### config.mk
export PLATFORM = ihp-sg13g2
export DESIGN_NAME = tft_mem_arb
export DESIGN_NICKNAME = d
export VERILOG_FILES = /design/src/rtl/tft_mem_arb.sv
export SDC_FILE = /design/constraint.sdc
export NUM_CORES = 1
export LEC_CHECK = 0
export ABC_AREA = 1
export ABC_CLOCK_PERIOD_IN_PS = 900
export BUFFER_PORTS_ARGS = -buffer_cell sg13g2_buf_2
export CORE_MARGIN = 24
export CORE_UTILIZATION = 37
export DETAILED_ROUTE_END_ITERATION = 6
export GPL_ROUTABILITY_DRIVEN = 1
export PLACE_DENSITY = 0.75
export SYNTH_ARGS = -nofsm -noshare
export SYNTH_HDL_FRONTEND = slang
export SYNTH_SLANG_ARGS = --single-unit
### constraint.sdc
create_clock -name clkSYS -period 0.9 [get_ports clkSYS]
set_input_delay 0.045 -clock clkSYS [delete_from_list [all_inputs] [get_ports clkSYS]]
set_output_delay 0.045 -clock clkSYS [all_outputs]
set_load 0.01 [all_outputs]
### src/rtl/tft_mem_arb.sv
// Arbiter between display burst reads and PPU framebuffer writes
// toward the SDRAM command port; reads win, writes never starve.
module tft_mem_arb #(
  parameter int AN     = 24,
  parameter int DN     = 16,
  parameter int BURST  = 8,
  parameter int STARVE = 4
) (
  input  logic          clkSYS,
  input  logic          n_reset,
  input  logic          req,
  input  logic [AN-1:0] req_addr,
  output logic          req_ack,
  output logic [DN-1:0] mem_data,
  output logic          mem_valid,
  input  logic          wr_req,
  input  logic [AN-1:0] wr_addr,
  input  logic [DN-1:0] wr_data,
  output logic          wr_ack,
  output logic [AN-1:0] sd_addr,
  output logic [DN-1:0] sd_wdata,
  output logic          sd_rd,
  output logic          sd_wr,
  input  logic          sd_ack,
  input  logic [DN-1:0] sd_data,
  input  logic          sd_valid,
  output logic          busy
);

  localparam int BW = $clog2(BURST) + 1;
  localparam int SW = $clog2(STARVE + 1);
  localparam logic [BW-1:0] LAST = BW'(BURST - 1);
  localparam logic [SW-1:0] STV  = SW'(STARVE);

  typedef enum logic [1:0] {
    IDLE,
    RD_CMD,
    RD_DATA,
    WR_CMD
  } state_t;

  state_t        state_q, state_d;
  logic [AN-1:0] addr_q, addr_d;
  logic [DN-1:0] wdata_q, wdata_d;
  logic [DN-1:0] mdata_q, mdata_d;
  logic          rd_q, rd_d;
  logic          wr_q, wr_d;
  logic          rack_q, rack_d;
  logic          wack_q, wack_d;
  logic          mval_q, mval_d;
  logic [BW-1:0] beat_q, beat_d;
  logic [SW-1:0] starve_q, starve_d;

  always_ff @(posedge clkSYS or negedge n_reset) begin
    if (!n_reset) begin
      state_q  <= IDLE;
      addr_q   <= '0;
      wdata_q  <= '0;
      mdata_q  <= '0;
      rd_q     <= 1'b0;
      wr_q     <= 1'b0;
      rack_q   <= 1'b0;
      wack_q   <= 1'b0;
      mval_q   <= 1'b0;
      beat_q   <= '0;
      starve_q <= '0;
    end else begin
      state_q  <= state_d;
      addr_q   <= addr_d;
      wdata_q  <= wdata_d;
      mdata_q  <= mdata_d;
      rd_q     <= rd_d;
      wr_q     <= wr_d;
      rack_q   <= rack_d;
      wack_q   <= wack_d;
      mval_q   <= mval_d;
      beat_q   <= beat_d;
      starve_q <= starve_d;
    end
  end

  always_comb begin
    state_d  = state_q;
    addr_d   = addr_q;
    wdata_d  = wdata_q;
    mdata_d  = mdata_q;
    rd_d     = rd_q;
    wr_d     = wr_q;
    rack_d   = 1'b0;
    wack_d   = 1'b0;
    mval_d   = 1'b0;
    beat_d   = beat_q;
    starve_d = starve_q;
    unique case (state_q)
      IDLE: begin
        if (req && (!wr_req || starve_q < STV)) begin
          addr_d  = req_addr;
          rd_d    = 1'b1;
          state_d = RD_CMD;
          // a pending write here implies starve_q < STV
          starve_d = wr_req ? starve_q + 1'b1 : '0;
        end else if (wr_req) begin
          addr_d   = wr_addr;
          wdata_d  = wr_data;
          wr_d     = 1'b1;
          state_d  = WR_CMD;
          starve_d = '0;
        end else begin
          starve_d = '0;
        end
      end
      RD_CMD: begin
        if (sd_ack) begin
          rd_d    = 1'b0;
          rack_d  = 1'b1;
          beat_d  = '0;
          state_d = RD_DATA;
        end
      end
      RD_DATA: begin
        if (sd_valid) begin
          mdata_d = sd_data;
          mval_d  = 1'b1;
          beat_d  = beat_q + 1'b1;
          if (beat_q == LAST) state_d = IDLE;
        end
      end
      WR_CMD: begin
        if (sd_ack) begin
          wack_d  = 1'b1;
          wr_d    = 1'b0;
          state_d = IDLE;
        end
      end
      default: state_d = IDLE;
    endcase
  end

  assign req_ack   = rack_q;
  assign wr_ack    = wack_q;
  assign mem_data  = mdata_q;
  assign mem_valid = mval_q;
  assign sd_addr   = addr_q;
  assign sd_wdata  = wdata_q;
  assign sd_rd     = rd_q;
  assign sd_wr     = wr_q;
  assign busy      = (state_q != IDLE);

endmodule

==> results of run 1 <==
[layout by cell type (no fill, tap or decap), drive strengths merged]
cell	n
nand4	1
nor2	12
nor3	2
nand2b	1
o21ai	8
a22oi	24
xor2	1
nor2b	3
buf	223
inv	43
mux2	32
nand3	5
a21oi	26
a21o	1
nand2	43
dlygate4sd3	84
dfrbpq	70
[critical path, delay by kind of cell (launching register included)]
kind | cells | cell delay [ps]
buf+inv | 2 | 270
flops | 1 | 230
simple gates | 1 | 60
compound gates | 3 | 220
[where the power goes]
part           switching (W)  internal (W)  total [W]
Clock               0.000858       0.00137    0.00223
Sequential          0.000507       0.00617    0.00668
Combinational        0.00178       0.00221    0.00399
[flip-flops by register name (all words and copies together), names as in the netlist]
name,cells
mem_data,16
beat_q,4
sd_addr,24
sd_wdata,16
req_ack,1
wr_ack,1
starve_q,3
sd_rd,1
sd_wr,1
mem_valid,1
state_q,2
[logic make-up (layout without fill, tap and decap cells)]
| family | after synthesis | count (layout) | synth area share |
|---|---|---|---|
| muxes | 32 | 32 | 0.1071 |
| buffers and inverters | 47 | 350 | 0.07202 |
| xor gates and xnor gates | 1 | 1 | 0.002619 |
| AOI/OAI and AO/OA | 59 | 59 | 0.1049 |
| and+or+nand+nor | 67 | 67 | 0.09461 |
| DFF | 70 | 70 | 0.6188 |
[path summary, 6_finish.rpt]
kind	end	start	slack (ps)
worst max-delay path	sd_addr[21]$_DFFE_PN0P_	state_q[0]$_DFFE_PN0P_	-20
worst min-delay path	sd_wr$_DFFE_PN0P_	wr_req	50
worst max register to register	sd_addr[21]$_DFFE_PN0P_	state_q[0]$_DFFE_PN0P_	-20
worst min register to register	sd_wr$_DFFE_PN0P_	sd_wr$_DFFE_PN0P_	290
max in group asynchronous	starve_q[1]$_DFFE_PN0P_	n_reset	260
min in group asynchronous	sd_wdata[14]$_DFFE_PN0P_	n_reset	340
[synth_stat cells, drive strengths merged]
cell type,n
dfrbpq,70
nand2,43
inv,33
mux2,32
a21oi,26
a22oi,24
buf,14
nor2,12
o21ai,8
nand3,5
nor2b,3
nor3,2
a21o,1
nand2b,1
nand4,1
xor2,1
[per-stage QoR]
step           total power, W  area, µm²
3_5_place_dp          0.01018       7116
5_1_grt               0.01361       9239
4_1_cts               0.01269       8958
3_3_place_gp          0.01005       7116
2_1_floorplan        0.008415       5547
6_report              0.01290       9239
[final cells by class]
class                      instances  area (µm²)  area share
clock buffer                      17       391.9     0.04242
multi-input combinational        159        1791      0.1938
inverter                          33       210.5     0.02278
timing repair buffer             290        3358      0.3635
clock inverter                    10       54.43    0.005892
sequential                        70        3433      0.3716
[routing by layer]
| layer | global-route usage | share of wire |
|---|---|---|
| Metal2 | 0.2040 | 0.57 |
| Metal3 | 0.1054 | 0.39 |
| Metal4 | 0.0007798 | 0.038 |
| Metal5 | 0 | 0 |
[what timing repair did]
item / CTS / global route
setup buffers: 3 / 14
endpoints found under the setup margin: 18 / 56
gates resized for setup: 3 / 38
pin swaps: 0 / 9
hold endpoints to repair: 65 / 0
hold buffers: 84 / 0
==> flow_metrics.env, run 1 <==
export IMPL_drv_fanout=1
export IMPL_die_width_um=170.4
export IMPL_setup_violations_final=5
export IMPL_finalNonFillerCells=579
export IMPL_clock_latency_ps=330
export IMPL_post_route_period_util=1.025
export IMPL_layout_nets=657
export IMPL_post_place_cells=452
export IMPL_synth_cell_types=25
export IMPL_ir_drop_mv=14.73
export IMPL_dr_pass1_iters=4
export IMPL_grt_overflow_total=0
export IMPL_dr_wl_metal3_um=6235
export IMPL_pre_cts_ws_ps=-21.24
export IMPL_min_path_cells=4
export IMPL_diodes=0
export IMPL_fin_crit_ps=922.4
export IMPL_fillerInstances=658
export IMPL_wl_per_cell_um=27.40
export IMPL_htree_levels=4
export IMPL_maxCapViolCount=0
export IMPL_crit_path_end_kind="register"
export IMPL_ioPinCount=148
export IMPL_syn_area_mm2=0.005543
export IMPL_initial_core_util=0.3880
export IMPL_crit_chain="nor2_2 > o21ai_1 > buf_4 > buf_8 > a21oi_1 > a22oi_1"
export IMPL_path_clk_slew_ps=30
export IMPL_core_mm2=0.01429
export IMPL_synth_top_area_frac=0.6188
export IMPL_seq_area_frac_synth=0.6188
export IMPL_place_gp_congestion=0.5637
export IMPL_synthToLayoutAreaGrowth_pct=66.68
export IMPL_vias_per_cell=5.344
export IMPL_setup_ws_ps=-22.37
export IMPL_status="finished, violations left"
export IMPL_syn_nets=362
export IMPL_antenna_found_initial=0
export IMPL_dieHeight_um=170.4
export IMPL_ys_ff_latch=70
export IMPL_startpoint_type="register"
export IMPL_critPathKind="reg2reg"
export IMPL_wl_um=15860
export IMPL_fmax_mhz=1084
export IMPL_p_leak_nw=411.9
export IMPL_antenna_left=0
export IMPL_cts_root_buf="buf_4"
export IMPL_cts_tree="built"
export IMPL_wl_metal4_um=600
export IMPL_crit_fanout=7
export IMPL_arrival_ps=1110
export IMPL_crit_required_ps=1090
export IMPL_tap_cells=0
export IMPL_rsz0062_at_grt="true"
export IMPL_num_vias=3094
export IMPL_io_buffers=147
export IMPL_track_usage=0.07471
export IMPL_power_density_mw_per_mm2=1396
export IMPL_reg2regPathDepth=6
export IMPL_worstMarginPinSlew_ps=228.8
export IMPL_drive_gt1_frac=0.3972
export IMPL_rows=31
export IMPL_cts_buffers=17
export IMPL_drt_metal2_wl_um=9027
export IMPL_totalNegativeSetupSlack_ps=-46.78
export IMPL_cp_slowest_cell="dfrbpq_2"
export IMPL_slew_headroom=0.9088
export IMPL_drc_errors=0
export IMPL_grt_pass1_wl_um=23740
export IMPL_clockBufferDepth=2
export IMPL_die_area_mm2=0.02903
export IMPL_cpPeakStageDelay_ps=230
export IMPL_hold_violations=0
export IMPL_yosys_top_cells_area="dfrbpq_1, mux2_1, nand2_1"
export IMPL_grt_max_degree=17
export IMPL_ys_warn_count=1
export IMPL_maxSlewViolCount=0
export IMPL_syn_inst=276
export IMPL_fin_skew_ps=4.412
export IMPL_post_synth_cell_area_avg_um2=20.08
export IMPL_holdWs_ps=51.65
export IMPL_grt_pass1_vias=3193
export IMPL_place_hpwl_um=11390
export IMPL_drtIter0Drc=209
export IMPL_final_util=0.6467
export IMPL_min_path_type="in2reg"
export IMPL_failed_checks="fanout limit, setup timing"
export IMPL_clock_sinks=70
export IMPL_synth_largest_area_cell="dfrbpq_1"
No activity file was read; power rests on OpenSTA's default activity.
==> inputs of run 2 (changes only) <==
- ABC_AREA: 1 -> 0
- PLACE_DENSITY: 0.75 -> 0.66
==> flow_metrics.env, run 2 <==
export IMPL_io_buffers=147
export IMPL_r2r_start="state_q[0]$_DFFE_PN0P_"
export IMPL_clockBufferDepth=2
export IMPL_fmax_mhz=1091
export IMPL_maxCapViolCount=0
export IMPL_cts_root_buf="buf_4"
export IMPL_grt_pass1_vias=3476
export IMPL_final_common_cell="buf_2"
export IMPL_synth_cell_types=24
export IMPL_crit_path_end_kind="register"
export IMPL_setup_ws_ps=-16.41
export IMPL_drtIter0Drc=152
export IMPL_diodes=0
export IMPL_cts_buffers=17
export IMPL_synthTopCellsByCount="dfrbpq_1, inv_1, mux2_1, o21ai_1, and2_1"
export IMPL_fin_crit_ps=916.4
export IMPL_yosysMostFrequentCell="dfrbpq_1"
export IMPL_place_gp_congestion=0.5684
export IMPL_ys_ff_latch=70
export IMPL_crit_required_ps=1110
export IMPL_reg2reg_slack_ps=-20
export IMPL_r2r_end="sd_wdata[5]$_DFFE_PN0P_"
export IMPL_syn_inst=302
export IMPL_clock_sinks=70
export IMPL_slew_headroom=0.9152
export IMPL_core_mm2=0.01533
export IMPL_totalNegativeSetupSlack_ps=-125.1
export IMPL_grt_pass1_wl_um=24390
export IMPL_num_vias=3233
export IMPL_holdPathEnd="sd_addr[16]$_DFFE_PN0P_"
export IMPL_reg2regPathDepth=5
export IMPL_arrival_ps=1130
export IMPL_path_clk_slew_ps=30
export IMPL_place_hpwl_um=12340
export IMPL_dieHeight_um=174.8
export IMPL_dr_pass1_iters=4
export IMPL_fin_skew_ps=3.685
export IMPL_yosys_top_cells_area="dfrbpq_1, mux2_1, a221oi_1"
export IMPL_final_util=0.6146
export IMPL_critPathKind="reg2reg"
export IMPL_tap_cells=0
export IMPL_status="finished, violations left"
export IMPL_grt_max_degree=17
export IMPL_syn_nets=388
export IMPL_min_from="req_addr[16]"
export IMPL_track_usage=0.07119
export IMPL_synth_largest_area_cell="dfrbpq_1"
export IMPL_die_width_um=174.8
export IMPL_drv_fanout=1
export IMPL_antenna_left=0
export IMPL_synth_top_area_frac=0.5768
export IMPL_seq_area_frac_synth=0.5768
export IMPL_drive_gt1_frac=0.3711
export IMPL_antenna_found_initial=0
export IMPL_layout_nets=660
export IMPL_power_density_mw_per_mm2=1403
export IMPL_grt_overflow_total=0
export IMPL_rsz0062_at_grt="true"
export IMPL_ys_warn_count=1
export IMPL_largest_reg_flops=24
export IMPL_ys_flop_type="dfrbpq_1"
export IMPL_die_area_mm2=0.03054
export IMPL_min_path_cells=4
export IMPL_startpoint_type="register"
export IMPL_fillerInstances=756
export IMPL_crit_fanout=8
export IMPL_post_route_period_util=1.018
export IMPL_p_leak_nw=460.7
export IMPL_clock_latency_ps=330
export IMPL_drc_errors=0
export IMPL_initial_core_util=0.3879
export IMPL_rows=32
export IMPL_cts_tree="built"
export IMPL_wl_per_cell_um=28.16
export IMPL_mostFrequentLayoutCells="buf_2, dfrbpq_1, dlygate4sd3_1, inv_1"
export IMPL_worstMarginPinSlew_ps=212.6
export IMPL_ioPinCount=148
export IMPL_post_synth_cell_area_avg_um2=19.69
export IMPL_synthToLayoutAreaGrowth_pct=58.44
export IMPL_htree_levels=4
export IMPL_hold_violations=0
export IMPL_wl_um=16390
export IMPL_maxSlewViolCount=0
export IMPL_syn_area_mm2=0.005946
export IMPL_setup_violations_final=13
export IMPL_vias_per_cell=5.555
export IMPL_ir_drop_mv=22.61
export IMPL_failed_checks="fanout limit, setup timing"
export IMPL_min_path_type="in2reg"
==> run 2: cell types whose count changed in the layout (fill, tap and decap cells not counted), sizes merged, moves of 2 or more <==
| cell | previous run | this run |
|---|---|---|
| nor2 | 12 | 1 |
| dlygate4sd3 | 84 | 60 |
| inv | 43 | 45 |
| o21ai | 8 | 33 |
| nand2 | 43 | 6 |
| and2 | 0 | 26 |
| nand3b | 0 | 2 |
| a21oi | 26 | 3 |
| a221oi | 0 | 24 |
| buf | 223 | 236 |
==> run 2: where the power goes <==
part	switching (W)	internal, W
Clock	0.000877	0.00137
Sequential	0.000499	0.00621
Combinational	0.00182	0.00244
Total	0.00320	0.0100
==> run 2: cell type report <==
type / count / area [µm²] / share of cell area
clock inverters: 10 / 54.43 / 0.005778
clock buffers: 17 / 391.9 / 0.04160
inverters: 35 / 197.8 / 0.02099
multi-input cells: 171 / 2059 / 0.2186
repair buffers: 279 / 3284 / 0.3486
flip-flops and latches: 70 / 3433 / 0.3644
==> run 2: how the worst max path moves through the flow <==
stage | cells after the start | slack, ps | endpoint | startpoint
2_1_floorplan | 4 | 30 | mem_data[10]$_DFFE_PN0P_ | state_q[0]$_DFFE_PN0P_
3_3_place_gp | 4 | 6 | sd_addr[13]$_DFFE_PN0P_ | req
3_5_place_dp | 4 | -50 | sd_addr[11]$_DFFE_PN0P_ | req
4_1_cts | 5 | -10 | sd_wdata[5]$_DFFE_PN0P_ | state_q[1]$_DFFE_PN0P_
5_1_grt | 5 | -70 | sd_wdata[5]$_DFFE_PN0P_ | state_q[0]$_DFFE_PN0P_
6_report | 5 | -20 | sd_wdata[5]$_DFFE_PN0P_ | state_q[0]$_DFFE_PN0P_
==> run 2: repair_timing <==
action	4_1_cts	5_1_grt
endpoints found under the setup margin	12	56
gates resized for setup	8	24
endpoints found under the hold margin	68	0
setup buffers	6	4
pin swaps	2	24
hold buffers	60	0
==> run 2: metrics by stage <==
step	total power [W]	hold slack [ps]	cell area (µm²)	cells	setup slack [ps]
6_report	0.01322	23.28	9420	582	-16.41
5_1_grt	0.01392	8.219	9420	582	-71.33
4_1_cts	0.01301	4.709	9244	579	-11.55
3_5_place_dp	0.01036	219.6	7684	486	-50.07
3_3_place_gp	0.01027	214.2	7684	486	6.016
2_1_floorplan	0.008459	118.8	5946	302	32.16
==> run 2: per-layer routing <==
layer | routed length, µm | track usage
Metal5 | 13 | 0
Metal4 | 308 | 0
Metal3 | 7465 | 0.1186
Metal2 | 8604 | 0.1716
==> run 2: cell families after synthesis <==
logic type / Yosys count / share of synthesized area
compound gates: 85 / 0.1595
mux: 33 / 0.1007
flops: 70 / 0.5768
xor+xnor: 2 / 0.004883
simple gates: 51 / 0.07874
buf+inv: 61 / 0.07935
==> run 2: worst max-delay path, stage by stage (launching register included) <==
cell and delay (ps):
dfrbpq_2 190, nor2_2 110, nand3_1 150, buf_8 120
buf_16 80, mux2_1 130
==> inputs of run 3 (changes only) <==
- ABC_CLOCK_PERIOD_IN_PS: 900 -> 1000
- CTS_CLUSTER_SIZE: default -> 4
- PLACE_DENSITY: 0.66 -> default
- clock period: 0.9 -> 1 ns (I/O delays scaled with it)
==> flow_metrics.env, run 3 (synthesized netlist as in run 2, its figures left out) <==
export IMPL_die_area_mm2=0.03054
export IMPL_num_vias=3152
export IMPL_maxCapViolCount=0
export IMPL_cts_tree="built"
export IMPL_drv_fanout=1
export IMPL_grt_overflow_total=0
export IMPL_arrival_ps=1180
export IMPL_wl_um=16050
export IMPL_cts_buffers=17
export IMPL_drtIter0Drc=117
export IMPL_tap_cells=0
export IMPL_clock_sinks=70
export IMPL_synthToLayoutAreaGrowth_pct=50.87
export IMPL_fillerInstances=769
export IMPL_place_area_mm2=0.007468
export IMPL_place_gp_congestion=0.5742
export IMPL_final_common_cell="buf_2"
export IMPL_largest_reg_flops=24
export IMPL_power_w=0.01133
export IMPL_crit_required_ps=1210
export IMPL_p_leak_nw=480.1
export IMPL_cts_root_buf="buf_4"
export IMPL_ioPinCount=148
export IMPL_stdcell_area_mm2=0.008970
export IMPL_setup_violations_final=0
export IMPL_post_place_cells=476
export IMPL_clockBufferDepth=2
export IMPL_path_clk_slew_ps=30
export IMPL_ir_drop_mv=16.21
export IMPL_fmax_mhz=1031
export IMPL_hold_violations=0
export IMPL_clock_latency_ps=330
export IMPL_crit_path_end_kind="register"
export IMPL_status="finished, violations left"
export IMPL_core_mm2=0.01533
export IMPL_grt_pass1_vias=3419
export IMPL_antenna_found_initial=0
export IMPL_failed_checks="fanout limit"
export IMPL_diodes=0
export IMPL_worst_path_buf_inv=2
export IMPL_track_usage=0.07007
export IMPL_finalNonFillerCells=570
export IMPL_place_hpwl_um=12160
export IMPL_drive_gt1_frac=0.3246
export IMPL_initial_core_util=0.3879
export IMPL_rows=32
export IMPL_holdWs_ps=37.89
export IMPL_io_buffers=147
export IMPL_maxSlewViolCount=0
export IMPL_cp_top_family="simple AND/OR/NAND/NOR gates"
export IMPL_dr_pass1_iters=4
export IMPL_reg2reg_slack_ps=30
export IMPL_grt_max_degree=17
export IMPL_layout_nets=648
export IMPL_htree_levels=4
export IMPL_worstMarginPinSlew_ps=230.2
export IMPL_wl_per_cell_um=28.16
export IMPL_grt_pass1_wl_um=23850
export IMPL_cpPeakStageDelay_ps=210
export IMPL_slew_headroom=0.9082
export IMPL_mostFrequentLayoutCells="buf_2, dfrbpq_1, dlygate4sd3_1, inv_1, buf_1"
export IMPL_post_route_period_util=0.9699
export IMPL_fin_skew_ps=4.471
export IMPL_crit_chain="nor2_2 > nand3_1 > buf_8 > buf_4 > mux2_1"
export IMPL_min_path_type="in2reg"
export IMPL_critPathKind="reg2reg"
export IMPL_startpoint_type="register"
export IMPL_die_width_um=174.8
export IMPL_crit_fanout=8
export IMPL_cp_slowest_cell="dfrbpq_1"
export IMPL_dieHeight_um=174.8
export IMPL_antenna_left=0
export IMPL_fin_crit_ps=969.9
export IMPL_vias_per_cell=5.530
export IMPL_drc_errors=0
export IMPL_power_density_mw_per_mm2=1264
[run 3: cell types whose count changed in the layout (fill, tap and decap cells not counted), sizes merged]
cell         previous run  this run
buf                   236       222
dlygate4sd3            60        62
[run 3: worst register-to-register path: cells and delay by family (launching register included)]
family / cells / stage delay (ps)
AND/OR/NAND/NOR: 2 / 260
buffers and inverters: 2 / 240
flip-flops: 1 / 210
multiplexers: 1 / 150
[run 3: worst paths after layout]
kind	from	end	depth (start not counted)
worst max-delay path	state_q[0]$_DFFE_PN0P_	sd_wdata[2]$_DFFE_PN0P_	5
worst min-delay path	req_addr[22]	sd_addr[22]$_DFFE_PN0P_	4
worst max register to register	state_q[0]$_DFFE_PN0P_	sd_wdata[2]$_DFFE_PN0P_	5
worst min register to register	sd_wr$_DFFE_PN0P_	sd_wr$_DFFE_PN0P_	2
max in group asynchronous	n_reset	sd_wdata[14]$_DFFE_PN0P_	4
min in group asynchronous	n_reset	sd_rd$_DFFE_PN0P_	2
[run 3: power by group]
group          internal, W  switching, W
logic              0.00175       0.00154
registers          0.00558      0.000447
clock network      0.00123      0.000780
[run 3: stage by stage]
step / TNS [ps] / setup slack [ps] / util
after floorplan: 0 / 132.2 / -
after global placement: 0 / 69.72 / 0.4872
after detailed placement: 0 / 56.78 / 0.4872
after CTS: 0 / 21.08 / 0.5824
after global routing: -549.1 / -52.55 / 0.5852
final: 0 / 30.11 / 0.5852
[run 3: metal layers]
layer,GRT usage,vias up,wire (µm)
Metal5,0,-,0
Metal4,0.002028,0,327
Metal3,0.1158,46,7419
Metal2,0.1682,1451,8304
Metal1,-,1655,-
[run 3: area by class of cell]
class                           instances  area [µm²]  area share
Clock buffer                           17       391.9     0.04369
Clock inverter                         10       54.43    0.006068
Inverter                               35       194.1     0.02164
Multi-Input combinational cell        171        2045      0.2280
Sequential cell                        70        3431      0.3825
Timing Repair Buffer                  267        2854      0.3182
[run 3: timing repair]
action | CTS | global route
gates resized for setup | 0 | 3
setup buffers | 0 | 5
setup endpoints to repair | 0 | 35
hold buffers | 62 | 0
hold endpoints to repair | 65 | 0
